--- config.mk ---
export PLATFORM = asap7
export DESIGN_NAME = cache_ctrl
export DESIGN_NICKNAME = d
export VERILOG_FILES = /design/src/rtl/cache_ctrl.sv
export SDC_FILE = /design/constraint.sdc
export NUM_CORES = 1
export LEC_CHECK = 0
export ABC_CLOCK_PERIOD_IN_PS = 590
export BUFFER_PORTS_ARGS = -buffer_cell BUFx4_ASAP7_75t_R
export CAP_MARGIN = 10
export CELL_PAD_IN_SITES_DETAIL_PLACEMENT = 1
export CELL_PAD_IN_SITES_GLOBAL_PLACEMENT = 2
export CORE_ASPECT_RATIO = 1.1
export CORE_UTILIZATION = 35
export CORNER = TC
export DETAILED_ROUTE_END_ITERATION = 8
export GPL_TIMING_DRIVEN = 0
export PLACE_DENSITY_LB_ADDON = 0.1
export SETUP_SLACK_MARGIN = 40.0
export SYNTH_ARGS = -nofsm -noshare
export SYNTH_HDL_FRONTEND = slang
export SYNTH_SLANG_ARGS = --single-unit
--- constraint.sdc ---
# times in ps, capacitances in fF
create_clock -name clk -period 590 [get_ports clk]
set_input_delay 118 -clock clk [delete_from_list [all_inputs] [get_ports clk]]
set_output_delay 118 -clock clk [all_outputs]
set_load 1 [all_outputs]
--- src/rtl/cache_ctrl.sv ---
// ---------------------------------------------------------------------------
// cache_ctrl
//   Direct-mapped, write-through cache controller placed in front of a
//   single-ported block storage array.  It keeps the tag/valid state and
//   drives the array's enable/write/data interface.  A read miss fetches the
//   word from memory over a req/ack handshake and fills the line.  Writes
//   always go through to memory.  A write hit also updates the line.  A write
//   miss does not allocate a line.
//
//   Vectors use [0:N-1] numbering, so bit 0 is the MSB.  The tag is the upper
//   ADDR_W-INDEX_W address bits and the index is the low INDEX_W bits.
//
// Ports
//   clk, rst_n                    clock, asynchronous active-low reset
//   cpu_req/we/addr/wdata         CPU request; held until cpu_done
//   cpu_rdata/done/hit            completion pulse with read data and hit flag
//   flush                         invalidate every line (IDLE only)
//   blk_index/enable/write/data   block array control and write data
//   blk_q                         block array read data (combinational)
//   mem_req/we/addr/wdata         memory request, held until mem_ack
//   mem_ack/mem_rdata             memory completion and read data
//   hit_cnt/miss_cnt              saturating lookup statistics
// ---------------------------------------------------------------------------
module cache_ctrl #(
  parameter int ADDR_W  = 16,
  parameter int INDEX_W = 4,
  parameter int DATA_W  = 16
) (
  input  logic                clk,
  input  logic                rst_n,
  input  logic                cpu_req,
  input  logic                cpu_we,
  input  logic [0:ADDR_W-1]   cpu_addr,
  input  logic [0:DATA_W-1]   cpu_wdata,
  output logic [0:DATA_W-1]   cpu_rdata,
  output logic                cpu_done,
  output logic                cpu_hit,
  input  logic                flush,
  output logic [0:INDEX_W-1]  blk_index,
  output logic                blk_enable,
  output logic                blk_write,
  output logic [0:DATA_W-1]   blk_data,
  input  logic [0:DATA_W-1]   blk_q,
  output logic                mem_req,
  output logic                mem_we,
  output logic [0:ADDR_W-1]   mem_addr,
  output logic [0:DATA_W-1]   mem_wdata,
  input  logic                mem_ack,
  input  logic [0:DATA_W-1]   mem_rdata,
  output logic [15:0]         hit_cnt,
  output logic [15:0]         miss_cnt
);

  localparam int TAG_W = ADDR_W - INDEX_W;
  localparam int LINES = 1 << INDEX_W;

  typedef enum logic [2:0] {
    S_IDLE   = 3'd0,
    S_LOOKUP = 3'd1,
    S_FILL   = 3'd2,
    S_WMEM   = 3'd3,
    S_DONE   = 3'd4
  } state_t;

  state_t state_q, state_d;

  // Control state: reset
  logic [0:LINES-1] valid_q, valid_d;
  logic [15:0]      hit_cnt_q, hit_cnt_d;
  logic [15:0]      miss_cnt_q, miss_cnt_d;

  // Request/data state: not reset. Every output that carries it is gated by
  // state, so stale or unknown contents are never visible after a reset.
  logic              we_q;
  logic [0:ADDR_W-1] addr_q;
  logic [0:DATA_W-1] wdata_q;
  logic [0:DATA_W-1] rdata_q;
  logic              hit_q;
  logic [0:TAG_W-1]  tag_ram_q [LINES];

  logic [0:TAG_W-1]   tag_w;
  logic [0:INDEX_W-1] idx_w;
  logic               lookup_hit;
  logic               accept;

  assign tag_w      = addr_q[0:TAG_W-1];
  assign idx_w      = addr_q[TAG_W:ADDR_W-1];
  assign lookup_hit = valid_q[idx_w] && (tag_ram_q[idx_w] == tag_w);
  // Flush takes priority over a new request in IDLE.
  assign accept     = (state_q == S_IDLE) && !flush && cpu_req;

  function automatic logic [15:0] sat_inc(input logic [15:0] v);
    return (v == 16'hFFFF) ? v : v + 16'd1;
  endfunction

  // ---------------- FSM state register ----------------
  always_ff @(posedge clk or negedge rst_n) begin
    if (!rst_n) begin
      state_q <= S_IDLE;
    end else begin
      state_q <= state_d;
    end
  end

  // ---------------- FSM next-state logic ----------------
  always_comb begin
    state_d = state_q;
    case (state_q)
      S_IDLE: begin
        if (accept) state_d = S_LOOKUP;
      end
      S_LOOKUP: begin
        if (we_q)            state_d = S_WMEM;
        else if (lookup_hit) state_d = S_DONE;
        else                 state_d = S_FILL;
      end
      S_FILL: begin
        if (mem_ack) state_d = S_DONE;
      end
      S_WMEM: begin
        if (mem_ack) state_d = S_DONE;
      end
      S_DONE: begin
        state_d = S_IDLE;
      end
      default: state_d = S_IDLE;
    endcase
  end

  // ---------------- FSM outputs ----------------
  always_comb begin
    cpu_done   = 1'b0;
    cpu_hit    = 1'b0;
    cpu_rdata  = '0;
    blk_index  = '0;
    blk_enable = 1'b0;
    blk_write  = 1'b0;
    blk_data   = '0;
    mem_req    = 1'b0;
    mem_we     = 1'b0;
    mem_addr   = '0;
    mem_wdata  = '0;
    case (state_q)
      S_LOOKUP: begin
        blk_enable = 1'b1;
        blk_index  = idx_w;
        // Write hit: update the line now. The memory write follows in WMEM.
        if (we_q && lookup_hit) begin
          blk_write = 1'b1;
          blk_data  = wdata_q;
        end
      end
      S_FILL: begin
        mem_req  = 1'b1;
        mem_addr = addr_q;
        // The returning word is written into the line in the ack cycle.
        if (mem_ack) begin
          blk_enable = 1'b1;
          blk_write  = 1'b1;
          blk_index  = idx_w;
          blk_data   = mem_rdata;
        end
      end
      S_WMEM: begin
        mem_req   = 1'b1;
        mem_we    = 1'b1;
        mem_addr  = addr_q;
        mem_wdata = wdata_q;
      end
      S_DONE: begin
        cpu_done  = 1'b1;
        cpu_hit   = hit_q;
        cpu_rdata = rdata_q;
      end
      default: ;
    endcase
  end

  // ---------------- valid bits and statistics ----------------
  always_comb begin
    valid_d    = valid_q;
    hit_cnt_d  = hit_cnt_q;
    miss_cnt_d = miss_cnt_q;
    if (state_q == S_IDLE && flush) begin
      valid_d = '0;
    end
    if (state_q == S_LOOKUP) begin
      if (lookup_hit) hit_cnt_d  = sat_inc(hit_cnt_q);
      else            miss_cnt_d = sat_inc(miss_cnt_q);
    end
    if (state_q == S_FILL && mem_ack) begin
      valid_d[idx_w] = 1'b1;
    end
  end

  always_ff @(posedge clk or negedge rst_n) begin
    if (!rst_n) begin
      valid_q    <= '0;
      hit_cnt_q  <= '0;
      miss_cnt_q <= '0;
    end else begin
      valid_q    <= valid_d;
      hit_cnt_q  <= hit_cnt_d;
      miss_cnt_q <= miss_cnt_d;
    end
  end

  assign hit_cnt  = hit_cnt_q;
  assign miss_cnt = miss_cnt_q;

  // ---------------- request capture, tag RAM, read data ----------------
  always_ff @(posedge clk) begin
    if (accept) begin
      we_q    <= cpu_we;
      addr_q  <= cpu_addr;
      wdata_q <= cpu_wdata;
    end
    if (state_q == S_LOOKUP) begin
      hit_q <= lookup_hit;
      if (lookup_hit && !we_q) rdata_q <= blk_q;
    end
    if (state_q == S_FILL && mem_ack) begin
      tag_ram_q[idx_w] <= tag_w;
      rdata_q          <= mem_rdata;
    end
  end

endmodule

Word level (Yosys, flattened, before mapping):

Memories as Yosys holds them, arrays and structs flattened. A register that Yosys moved wholly into a read port is not among the register bits.
Cells that the tools add are included.

* memories kept: 1
* RAM bits: 192
* word-level logic and storage cells: 80
* output and inout bits: 106
* input port bits: 70
* bits in registers: 101

* add/subtract/negate cells: 2
* equality and inequality tests: 9
* bitwise operators: 5
* magnitude comparators: 2
* reduce and logical (&&, ||, !) cells: 18
* muxes and demuxes: 34

Memories
* tag_ram_q: words 16, bits a word 12, rd ports 1, clocked after Yosys merged registers in 1, write ports 1, line 79 `logic [0:TAG_W-1] tag_ram_q [LINES];`

Operators by type and width (count)
* 16-bit two-way mux: 10
* 16-bit by 1-bit adder with 16-bit output, second input constant: 2
* 16-bit == test, second input constant: 2
* 16-bit one-hot mux with 2 select lines: 1
* 16-bit bitwise OR: 1
* 12-bit == test: 1
* 3-bit two-way mux: 4
* 1-bit two-way mux: 11
* 3-bit one-hot mux with 3 select lines: 1
* 1-bit logical AND: 8
* 4-bit two-way mux: 2
* 4-bit one-hot mux with 2 select lines: 1
* 3-bit by 2-bit == test with 1-bit output, second input constant: 2
* 3-bit AND reduction: 2
* 5-bit greater-or-equal comparator, second input constant: 1
* 5-bit by 1-bit < comparator with 1-bit output, second input constant: 1
* 4-bit inverter with 5-bit output: 1
* 1-bit binary-select mux with 4-bit select: 1
* 1-bit demux with 4-bit select: 1
* 1-bit one-hot mux with 2 select lines: 2
* 2-bit AND reduction: 2
* 2-bit nonzero test: 2
* 3-bit by 1-bit == test with 1-bit output, second input constant: 1
* 3-bit == test, second input constant: 1
* 6 further kinds: 9

Depth between registers and ports, before layout:

Gate-level depths: netlist of run 1.

* depth in word-level cells: 9
* depth in mapped cells: 13
* depth with buffers taken out: 9

Least setup slack after synthesis of run 1:

OpenSTA, ideal clock, no wires.

* path kind: register to output
* start point: register (tool-made name)
* end point: output port blk_data[1] (netlist bit)
* path slack: 68.8 ps
* path buffers: 5
* data required time: 472.0 ps
* arrival: 403.2 ps
* stages on the path, launching flop included: 14
* cell sequence: DFFHQNx1 -> BUFx12f -> BUFx12f -> BUFx12f -> OA211x2 -> OA33x2 -> NAND3x1 -> AND4x1 -> AND5x1 -> NAND2x1 -> OR3x1 -> BUFx6f -> BUFx6f -> OAI22x1

RTL lines
* to (decl): line 42 `output logic [0:DATA_W-1] blk_data,`

==> results of run 1 <==
==> critical path: cells and delay by family (launching register included) <==
family | cells | cell delay [ps]
and+or+nand+nor | 5 | 154
buffers and inverters | 6 | 150
DFF | 1 | 62
AOI/OAI and AO/OA | 2 | 53
xor gates and xnor gates | 1 | 30
==> logic make-up after synthesis <==
| family | after synthesis | synth area share |
|---|---|---|
| other | 1 | 0.0002002 |
| and+or+nand+nor | 581 | 0.2400 |
| buffers and inverters | 323 | 0.09231 |
| xor gates and xnor gates | 24 | 0.01789 |
| DFF | 297 | 0.4169 |
| AOI/OAI and AO/OA | 472 | 0.2327 |
==> flip-flops by register name, indices dropped and copies added, names as in the netlist, 3 cells and up, named ones only <==
signal / cells
miss_cnt: 16
wdata_q: 16
hit_cnt: 16
rdata_q: 16
addr_q: 16
tag_ram_q: 192
valid_q: 16
state_q: 3
==> layer usage <==
layer,up-vias,part of all wire,GRT usage
M7,-,0,0
M6,0,0,0
M5,0,0.018,0.01441
M4,111,0.065,0.02327
M3,689,0.50,0.2446
M2,9506,0.41,0.2628
M1,6083,-,-
==> where the power goes <==
part	internal, mW	switching [mW]	total, mW
Sequential	1.00	0.165	1.17
Combinational	0.801	0.824	1.63
Clock	0.243	0.226	0.469
==> placed cells by master, fill, tap and decap left out, drive strengths merged, types with 3 or more instances in the layout <==
cell and n:
BUF 356, NAND2 258, DFFHQN 246, INV 189
OA21 180, AO21 103, NOR2 89, OA211 81
AND2 78, AND3 61, DFFASRHQN 51, TIEHI 51
OR3 40, AOI21 39, XNOR2 24, OAI21 22
OR4 20, OAI22 18, OA33 14, AND4 10
AO22 8, OR5 7, NAND3 5, OR2 5
AND5 5, NOR3 3
==> cell usage after synthesis, drive strengths merged <==
library cell,n,share of area
TIEHI,1,0.00020
OAI21,22,0.012
AND5,5,0.0035
AO221,2,0.0013
OA33,14,0.0093
BUF,138,0.055
NOR3,3,0.0022
NOR2,89,0.036
AO21,103,0.041
OA211,81,0.043
NAND2,258,0.10
NAND3,5,0.0037
XNOR2,24,0.018
AND2,78,0.031
AOI211,2,0.0016
OA21,180,0.084
AND3,61,0.024
DFFHQN,246,0.33
AND4,10,0.0047
OR3,40,0.016
OR2,5,0.0020
OAI22,18,0.012
OR4,20,0.0093
AO31,1,0.0011
AO22,8,0.0048
INV,185,0.037
OR5,7,0.0037
AOI21,39,0.021
DFFASRHQN,51,0.089
AO33,2,0.0013
==> worst max-delay path by stage <==
stage | cells after the start | endpoint | from | slack (ps)
after CTS | 15 | blk_data[2] | flop | -81
after floorplan | 13 | blk_data[1] | flop | 69
after global routing | 15 | blk_data[2] | flop | -100
after global placement | 14 | blk_data[2] | flop | -30
final | 14 | blk_data[3] | flop | -84
after detailed placement | 14 | blk_data[2] | flop | -32
==> final cells by class <==
class / count / share of cell area
Buffer: 138 / 0.05000
Multi-Input combinational cell: 1077 / 0.4219
Sequential cell: 297 / 0.3569
Inverter: 185 / 0.03200
Tap cell: 192 / 0.02194
Clock buffer: 28 / 0.02680
Tie cell: 51 / 0.008743
Clock inverter: 5 / 0.002572
Timing Repair Buffer: 190 / 0.07915
==> what timing repair did <==
item                                    CTS  global route
pin swaps                                 8             7
endpoints found under the setup margin   22            22
hold endpoints to repair                  0             0
setup buffers                             6             2
cloned                                    5             2
resized for setup                        54             3
==> flow_summary_export.csv, run 1 <==
group,metric,value,unit
final_layout,final_layout_size_suffix_gt1_frac,0.3825,
place,dp.cells,2115,
synthesis,syn_avg_cell_area,0.1286,µm²
power,power,3.260,mW
timing,period_minus_slack,674.5,ps
routing,drt_iter0_drc,299,
global_routing,grt_start_max_net_pins,52,
timing,fin_skew,11.50,ps
clock_network,cts_max_level,1,
setup_path,r2r_cells,13,
timing,slew_headroom,0.4282,
setup_path,worstPathCellList,"BUFx12 > BUFx12f > BUFx6f > OA211x2 > OR4x1 > NAND3x1 > XNOR2x2 > AND5x2 > NAND2x2 > OR3x1 > BUFx6f > BUFx6f > OAI22x1 > BUFx4f",
routing,wl_m4,458,µm
final_layout,nets,2029,
run,maxCapViolCount,0,
timing,setup_violations,17,
clock_network,cts_tree,"done",
final_layout,nFillCells,3818,
synthesis,synth_seq_cells,297,
die,die_y,28.20,µm
place,io_buffers,175,
min_path,hold_class,"in2async",
timing,fin_hold_ws,39.78,ps
final_layout,regArea,91.07,µm²
routing,drt_pass1_iterations,4,
synthesis,ys_types,39,
place,post_dp_cell_area,244.1,µm²
routing,vias,16390,
synthesis,synth_area,218.4,µm²
final_layout,n_antenna_cell,0,
routing,viasPerCell,7.577,
global_routing,grt_first_pass_wirelength,9896,µm
routing,ant_nets,0,
synthesis,syn_inst,1698,
setup_path,cp-start-kind,"flop",
clock_network,cts.sinks,297,
timing,fmax,1483,MHz
setup_path,r2r_end,"hit_cnt[14]",
routing,m2Wirelength,2910,µm
place,detailed_place_hpwl,5181,µm
power,power_leakage,236.3,nW
setup_path,slowest_stage,"DFFHQNx1",
clock_network,postCtsHoldBufs,0,
setup_path,cp_max_fo,10,
setup_path,critPathCaptureType,"primary output",
final_layout,fin_cells,2163,
routing,postRouteWirelength,7023,µm
die,fp.dieArea,728.1,µm²
timing,hold_viol_final,0,
setup_path,critPathKind,"reg2out",
setup_path,r2r_slack,54,ps
routing,wire_per_inst,3.247,µm
power,p_per_area,12780,nW/µm²
timing,finalSetupTns,-1422,ps
power,irDropWorstVdd,2.761,mV
final_layout,multi_input_area,107.6,µm²
global_routing,overflow,0,
timing,rsz0062_at_grt,"true",
clock_network,numCtsBuffers,19,
final_layout,area_growth,16.80,%
clock_network,clkLatencyLatePin,92,ps
setup_path,cp_common_cell,"BUFx6f",
die,core,615.9,µm²
timing,min_period_over_period,1.143,
setup_path,crit_required,472,ps
die,rows,96,
setup_path,critical_path.max_stage_delay,62,ps
run_status,status,"finished, violations left",
run_status,violations,"negative setup slack",
clock_network,cts.reportedPaths.clkPinSlew,17,ps
timing,slew_viol_final,0,
place,place_ws,-31.76,ps
die,top_level_ports,176,
global_routing,grt_use_total,0.1129,
die,start_util,0.3547,
global_routing,grt_pass1_vias,14750,
die,die_x,25.82,µm
routing,post-route-drc-count,0,
final_layout,fin_util,0.4143,
setup_path,arrival,557,ps
final_layout,design_area,255.1,µm²
routing,m3_length,3526,µm
synthesis,ys_warn_count,1,
place,gp_congestion,0.5898,
timing,worstMarginPinSlew,183.0,ps
timing,worst_slack,-84.50,ps
clock_network,cts.path.max_buffers,3,
clock_network,clock-root-buffer,"BUFx8",
synthesis,seq_area_frac_synth,0.4169,
(Power assumes the default switching activity.)
==> inputs of run 2 (changes only) <==
--- a/config.mk
+++ b/config.mk
@@ -7,11 +7,11 @@
 export LEC_CHECK = 0
 export ABC_CLOCK_PERIOD_IN_PS = 590
 export BUFFER_PORTS_ARGS = -buffer_cell BUFx4_ASAP7_75t_R
-export CAP_MARGIN = 10
+export CAP_MARGIN = 20
 export CELL_PAD_IN_SITES_DETAIL_PLACEMENT = 1
 export CELL_PAD_IN_SITES_GLOBAL_PLACEMENT = 2
 export CORE_ASPECT_RATIO = 1.1
-export CORE_UTILIZATION = 35
+export CORE_UTILIZATION = 39
 export CORNER = TC
 export DETAILED_ROUTE_END_ITERATION = 8
 export GPL_TIMING_DRIVEN = 0
==> run 2 against run 1 <==
Net effect:
- the run still ends with negative setup slack unresolved
- sequential share of layout area shrank 0.22 points
- register-to-register slack lost 14 ps
- non-clock buffer count is 7 higher
- sequential cell count stayed put
- worst setup slack lost 15 ps
- combinational power is essentially flat
- power up 1.2%
- design area is 0.62% higher
- largest power group unchanged
==> flow_summary_export.csv, run 2 (same netlist as run 1, synthesis figures left out) <==
group,metric,value,unit
global_routing,grt_first_pass_wirelength,9824,µm
power,power,3.299,mW
setup_path,arrival,571,ps
timing,worstMarginPinSlew,164.9,ps
routing,viasPerCell,7.687,
place,gp_congestion,0.5898,
run_status,status,"finished, violations left",
timing,slew_viol_final,0,
die,rows,91,
global_routing,overflow,0,
setup_path,critPathKind,"reg2out",
clock_network,postCtsHoldBufs,0,
final_layout,final_cell_mix,"250 x NAND2x1, 246 x DFFHQNx1, 181 x INVx1, 180 x OA21x2, 159 x BUFx4",
timing,rsz0062_at_grt,"true",
routing,wire_per_inst,3.187,µm
run_status,violations,"negative setup slack",
timing,setup_violations,17,
timing,min_period_over_period,1.168,
final_layout,area_growth,17.52,%
setup_path,worstPathCellList,"BUFx3 > BUFx6f > BUFx12f > BUFx12f > OA211x2 > OR4x1 > NAND3x1 > XNOR2x2 > AND5x2 > NAND2x2 > OR3x1 > BUFx6f > BUFx6f > OAI22x1 > BUFx4f",
final_layout,largest_reg_flops,192,
timing,hold_viol_final,0,
timing,fin_skew,9.141,ps
routing,post-route-drc-count,0,
die,top_level_ports,176,
final_layout,final_layout_size_suffix_gt1_frac,0.3861,
routing,postRouteWirelength,6877,µm
clock_network,numCtsBuffers,18,
clock_network,clkLatencyLatePin,91,ps
die,core,553.3,µm²
die,die_x,24.56,µm
routing,vias,16590,
setup_path,cp_common_cell,"BUFx6f",
clock_network,clock-root-buffer,"BUFx8",
setup_path,crit_required,472,ps
place,detailed_place_hpwl,5049,µm
die,start_util,0.3948,
die,die_y,26.82,µm
clock_network,cts_max_level,1,
setup_path,critical_path.max_stage_delay,59,ps
final_layout,final_common_cell,"NAND2x1",
setup_path,worst-path-buf-inv,7,
timing,worst_slack,-99.23,ps
final_layout,nets,2035,
routing,drt_pass1_iterations,4,
timing,slew_headroom,0.4847,
setup_path,cp-start-kind,"flop",
global_routing,grt_use_total,0.1227,
routing,drt_iter0_drc,363,
global_routing,grt_start_max_net_pins,52,
power,power_leakage,239.3,nW
setup_path,critPathCaptureType,"primary output",
clock_network,cts_tree,"done",
run,maxCapViolCount,0,
place,io_buffers,175,
final_layout,n_antenna_cell,0,
setup_path,slowest_stage,"DFFHQNx1",
final_layout,largest-register,"tag_ram_q",
global_routing,grt_pass1_vias,14930,
power,p_per_area,12850,nW/µm²
setup_path,critPathTopFamily,"buffers and inverters",
place,place_ws,-29.17,ps
clock_network,cts.path.max_buffers,3,
power,irDropWorstVdd,3.016,mV
clock_network,cts.reportedPaths.clkPinSlew,18,ps
clock_network,cts.sinks,297,
timing,period_minus_slack,689.2,ps
min_path,hold_class,"in2async",
timing,fmax,1451,MHz
routing,ant_nets,0,
setup_path,cp_max_fo,8,
final_layout,nFillCells,3612,
die,fp.dieArea,658.8,µm²
[run 2: cell count changes in the layout (fill, tap and decap cells not counted), sizes merged]
cell | before | now
BUF | 356 | 361
CKINVDC | 1 | 2
INV | 189 | 188
[run 2: worst paths after layout]
| check | endpoint | depth (start not counted) | slack [ps] | from |
|---|---|---|---|---|
| worst max-delay path | blk_data[12] | 15 | -99 | flop |
| worst min-delay path | hit_cnt[11] | 1 | 44 | rst_n |
| worst max register to register | hit_cnt[14] | 14 | 40 | flop |
| worst min register to register | tag_ram_q[5][0] | 1 | 53 | tag_ram_q[5][0] |
| max in group asynchronous | valid_q[11] | 1 | 489 | rst_n |
| min in group clk | tag_ram_q[5][0] | 1 | 53 | tag_ram_q[5][0] |
[run 2: repair_timing]
| item | in CTS | in global routing |
|---|---|---|
| setup buffers | 12 | 3 |
| pin swaps | 20 | 1 |
| endpoints found under the setup margin | 22 | 23 |
| cloned | 7 | 0 |
| resized for setup | 67 | 4 |
[run 2: cell type report]
class / count / area (µm²) / share of cell area
clock buffer: 26 / 7.290 / 0.02840
sequential: 297 / 91.07 / 0.3547
timing repair buffer: 197 / 20.72 / 0.08071
tie: 51 / 2.231 / 0.008690
multi-input combinational: 1077 / 107.9 / 0.4202
clock inverter: 5 / 0.5978 / 0.002329
inverter: 185 / 8.413 / 0.03277
tap: 182 / 5.307 / 0.02067
buffer: 138 / 13.22 / 0.05151
[run 2: per-layer routing]
metal / track usage / wire length, µm / up-vias
M5: 0.01827 / 146 / 4
M7: 0 / 0 / -
M1: - / - / 6096
M6: 0 / 0 / 0
M2: 0.2873 / 2800 / 9538
M3: 0.2608 / 3411 / 827
M4: 0.02715 / 519 / 123
[run 2: worst register-to-register path: stages (launching register included)]
cell and delay, ps:
DFFHQNx1 59, BUFx3 28, BUFx6f 26, BUFx12f 28, BUFx12f 22, OA211x2 38, OR4x1 42, NAND3x1 22
XNOR2x2 30, AND5x2 51, BUFx3 30, AND5x1 59, BUFx6f 36, AND3x1 32, XNOR2x1 23
[run 2: where the power goes]
| part | internal (mW) | leakage (nW) | switching [mW] |
|---|---|---|---|
| clock | 0.265 | 11.8 | 0.221 |
| combinational | 0.815 | 165 | 0.831 |
| sequential | 1.00 | 62.7 | 0.166 |
| total | 2.08 | 239 | 1.22 |
[run 2: metrics by stage]
| stage | instance area (µm²) | hold slack [ps] | utilization | setup TNS [ps] | cells |
|---|---|---|---|---|---|
| 2_1_floorplan | 220.6 | 51.53 | - | 0 | 1748 |
| 3_3_place_gp | 243.8 | 52.84 | 0.4406 | -280.4 | 2105 |
| 3_5_place_dp | 243.8 | 53.23 | 0.4406 | -283.0 | 2105 |
| 4_1_cts | 256.2 | 46.45 | 0.4631 | -1529 | 2155 |
| 5_1_grt | 256.7 | 37.99 | 0.4640 | -1779 | 2158 |
| 6_report | 256.7 | 43.55 | 0.4640 | -1642 | 2158 |
==> inputs of run 3 (changes only) <==
--- a/config.mk
+++ b/config.mk
@@ -5,16 +5,17 @@
 export SDC_FILE = /design/constraint.sdc
 export NUM_CORES = 1
 export LEC_CHECK = 0
-export ABC_CLOCK_PERIOD_IN_PS = 590
+export ABC_CLOCK_PERIOD_IN_PS = 854
 export BUFFER_PORTS_ARGS = -buffer_cell BUFx4_ASAP7_75t_R
 export CAP_MARGIN = 20
 export CELL_PAD_IN_SITES_DETAIL_PLACEMENT = 1
 export CELL_PAD_IN_SITES_GLOBAL_PLACEMENT = 2
 export CORE_ASPECT_RATIO = 1.1
-export CORE_UTILIZATION = 39
+export CORE_UTILIZATION = 42
 export CORNER = TC
 export DETAILED_ROUTE_END_ITERATION = 8
 export GPL_TIMING_DRIVEN = 0
+export MAX_ROUTING_LAYER = M5
 export PLACE_DENSITY_LB_ADDON = 0.1
 export SETUP_SLACK_MARGIN = 40.0
 export SYNTH_ARGS = -nofsm -noshare
==> constraint.sdc (replaced) <==
# times in ps, capacitances in fF
create_clock -name clk -period 854 [get_ports clk]
set_input_delay 170.8 -clock clk [delete_from_list [all_inputs] [get_ports clk]]
set_output_delay 170.8 -clock clk [all_outputs]
set_load 1 [all_outputs]
==> run 3 against run 2 <==
Net effect:
- power down 33%
- routed wire length down 3.5%
- sequential power down 31%
- critical endpoint is now blk_data[6]
- design area down 2.4%
- the run now ends clean
- register-to-register slack better by 300 ps
- die area down 6.6%
- critical path type unchanged
==> flow_summary_export.csv, run 3 (same netlist as run 1, synthesis figures left out) <==
group,metric,value,unit
run_status,status,"complete, no violations",
setup_path,cp-start-kind,"flop",
final_layout,final_layout_size_suffix_gt1_frac,0.3739,
power,power_leakage,229.6,nW
final_layout,area_growth,14.76,%
timing,slew_headroom,0.4995,
timing,finalSetupTns,0,ps
timing,period_minus_slack,775.6,ps
routing,drt_iter0_drc,308,
place,io_buffers,175,
run,maxCapViolCount,0,
routing,postRouteWirelength,6634,µm
clock_network,cts_setup_buffers,0,
routing,post-route-drc-count,0,
clock_network,cts_max_level,1,
clock_network,postCtsHoldBufs,0,
final_layout,final_common_cell,"NAND2x1",
setup_path,critPathCaptureType,"primary output",
power,irDropWorstVdd,2.493,mV
timing,fin_skew,9.319,ps
setup_path,critPathKind,"reg2out",
global_routing,grt_pass1_vias,14790,
final_layout,fin_util,0.4860,
setup_path,arrival,605,ps
timing,min_period_over_period,0.9082,
place,detailed_place_hpwl,4953,µm
die,core,515.8,µm²
final_layout,nets,2013,
place,gp_congestion,0.6511,
setup_path,crit_required,683,ps
place,dp.cells,2099,
die,die_x,23.74,µm
clock_network,cts.path.max_buffers,3,
min_path,hold_class,"reg2reg",
timing,setup_violations,0,
final_layout,final_cell_mix,"258 x NAND2x1, 246 x DFFHQNx1, 182 x INVx1, 180 x OA21x2, 175 x BUFx4",
timing,rsz0062_at_grt,"false",
clock_network,clock-root-buffer,"BUFx8",
setup_path,cp_max_fo,10,
clock_network,cts.reportedPaths.clkPinSlew,16,ps
global_routing,grt_start_max_net_pins,52,
clock_network,clkLatencyLatePin,91,ps
timing,slew_viol_final,0,
routing,drt_pass1_iterations,4,
die,fp.dieArea,615.4,µm²
die,top_level_ports,176,
final_layout,largest_reg_flops,192,
final_layout,n_antenna_cell,0,
clock_network,cts_resized,0,
global_routing,grt_use_total,0.1642,
final_layout,fin_cells,2131,
clock_network,numCtsBuffers,18,
power,p_per_area,8793,nW/µm²
routing,ant_nets,0,
die,rows,88,
routing,vias,16410,
timing,hold_viol_final,0,
die,die_y,25.92,µm
routing,wire_per_inst,3.113,µm
timing,fmax,1289,MHz
timing,worstMarginPinSlew,160.1,ps
global_routing,overflow,0,
clock_network,cts.sinks,297,
global_routing,grt_first_pass_wirelength,9449,µm
final_layout,largest-register,"tag_ram_q",
die,start_util,0.4235,
clock_network,cts_tree,"done",
final_layout,nFillCells,3442,
routing,viasPerCell,7.701,
## run 3: cell types whose count changed in the layout (fill, tap and decap cells not counted), sizes merged
| cell | before | now |
|---|---|---|
| BUF | 361 | 340 |
| CKINVDC | 2 | 0 |
| INV | 188 | 190 |
## run 3: area by class of cell
class / instances / area (µm²) / share of cell area
Buffer: 138 / 12.01 / 0.04793
Clock buffer: 27 / 6.605 / 0.02635
Clock inverter: 5 / 0.4520 / 0.001803
Inverter: 185 / 8.150 / 0.03251
Multi-Input combinational cell: 1077 / 107.2 / 0.4275
Sequential cell: 297 / 91.07 / 0.3633
Tap cell: 176 / 5.132 / 0.02047
Tie cell: 51 / 2.231 / 0.008899
Timing Repair Buffer: 175 / 17.86 / 0.07125
## run 3: where the power goes
group	switching (mW)	internal, mW	total, mW
Sequential	0.113	0.692	0.804
Clock	0.152	0.163	0.315
Combinational	0.556	0.528	1.08
Total	0.821	1.38	2.20
## run 3: worst paths after layout
path / startpoint / end / slack [ps] / cells after the start
worst max-delay path: flop / blk_data[6] / 78 / 14
worst min-delay path: tag_ram_q[5][3] / tag_ram_q[5][3] / 53 / 1
worst max register to register: flop / hit_cnt[14] / 336 / 12
worst min register to register: tag_ram_q[5][3] / tag_ram_q[5][3] / 53 / 1
max in group asynchronous: rst_n / valid_q[14] / 702 / 1
min in group asynchronous: rst_n / hit_cnt[10] / 95 / 1
## run 3: critical path: stages (launching register included)
cell,delay [ps]
DFFHQNx1,53
BUFx4f,29
INVx2,22
BUFx2,42
NAND2x1,33
OA33x2,54
NAND3x1,21
AND4x1,38
AND5x1,53
NAND2x1,22
OR3x1,35
BUFx6f,23
BUFx6f,27
OAI22x1,17
BUFx4,30
## run 3: stage by stage
step                      setup slack [ps]  hold slack (ps)  total power [mW]  area [µm²]
after floorplan                      280.0            51.53             1.659       220.6
after CTS                            88.38            53.61             2.202       250.7
after detailed placement             187.0            53.63             1.894       243.6
after global placement               189.0            52.96             1.884       243.6
final                                78.37            53.24             2.204       250.7
after global routing                 65.80            55.05             2.267       250.7
## run 3: metal layers
layer | wire (µm) | GRT usage | vias up
M7 | 0 | - | -
M6 | 0 | - | 0
M5 | 149 | 0.01944 | 0
M4 | 473 | 0.02184 | 117
M3 | 3294 | 0.2689 | 795
M2 | 2717 | 0.2996 | 9448
M1 | - | - | 6051
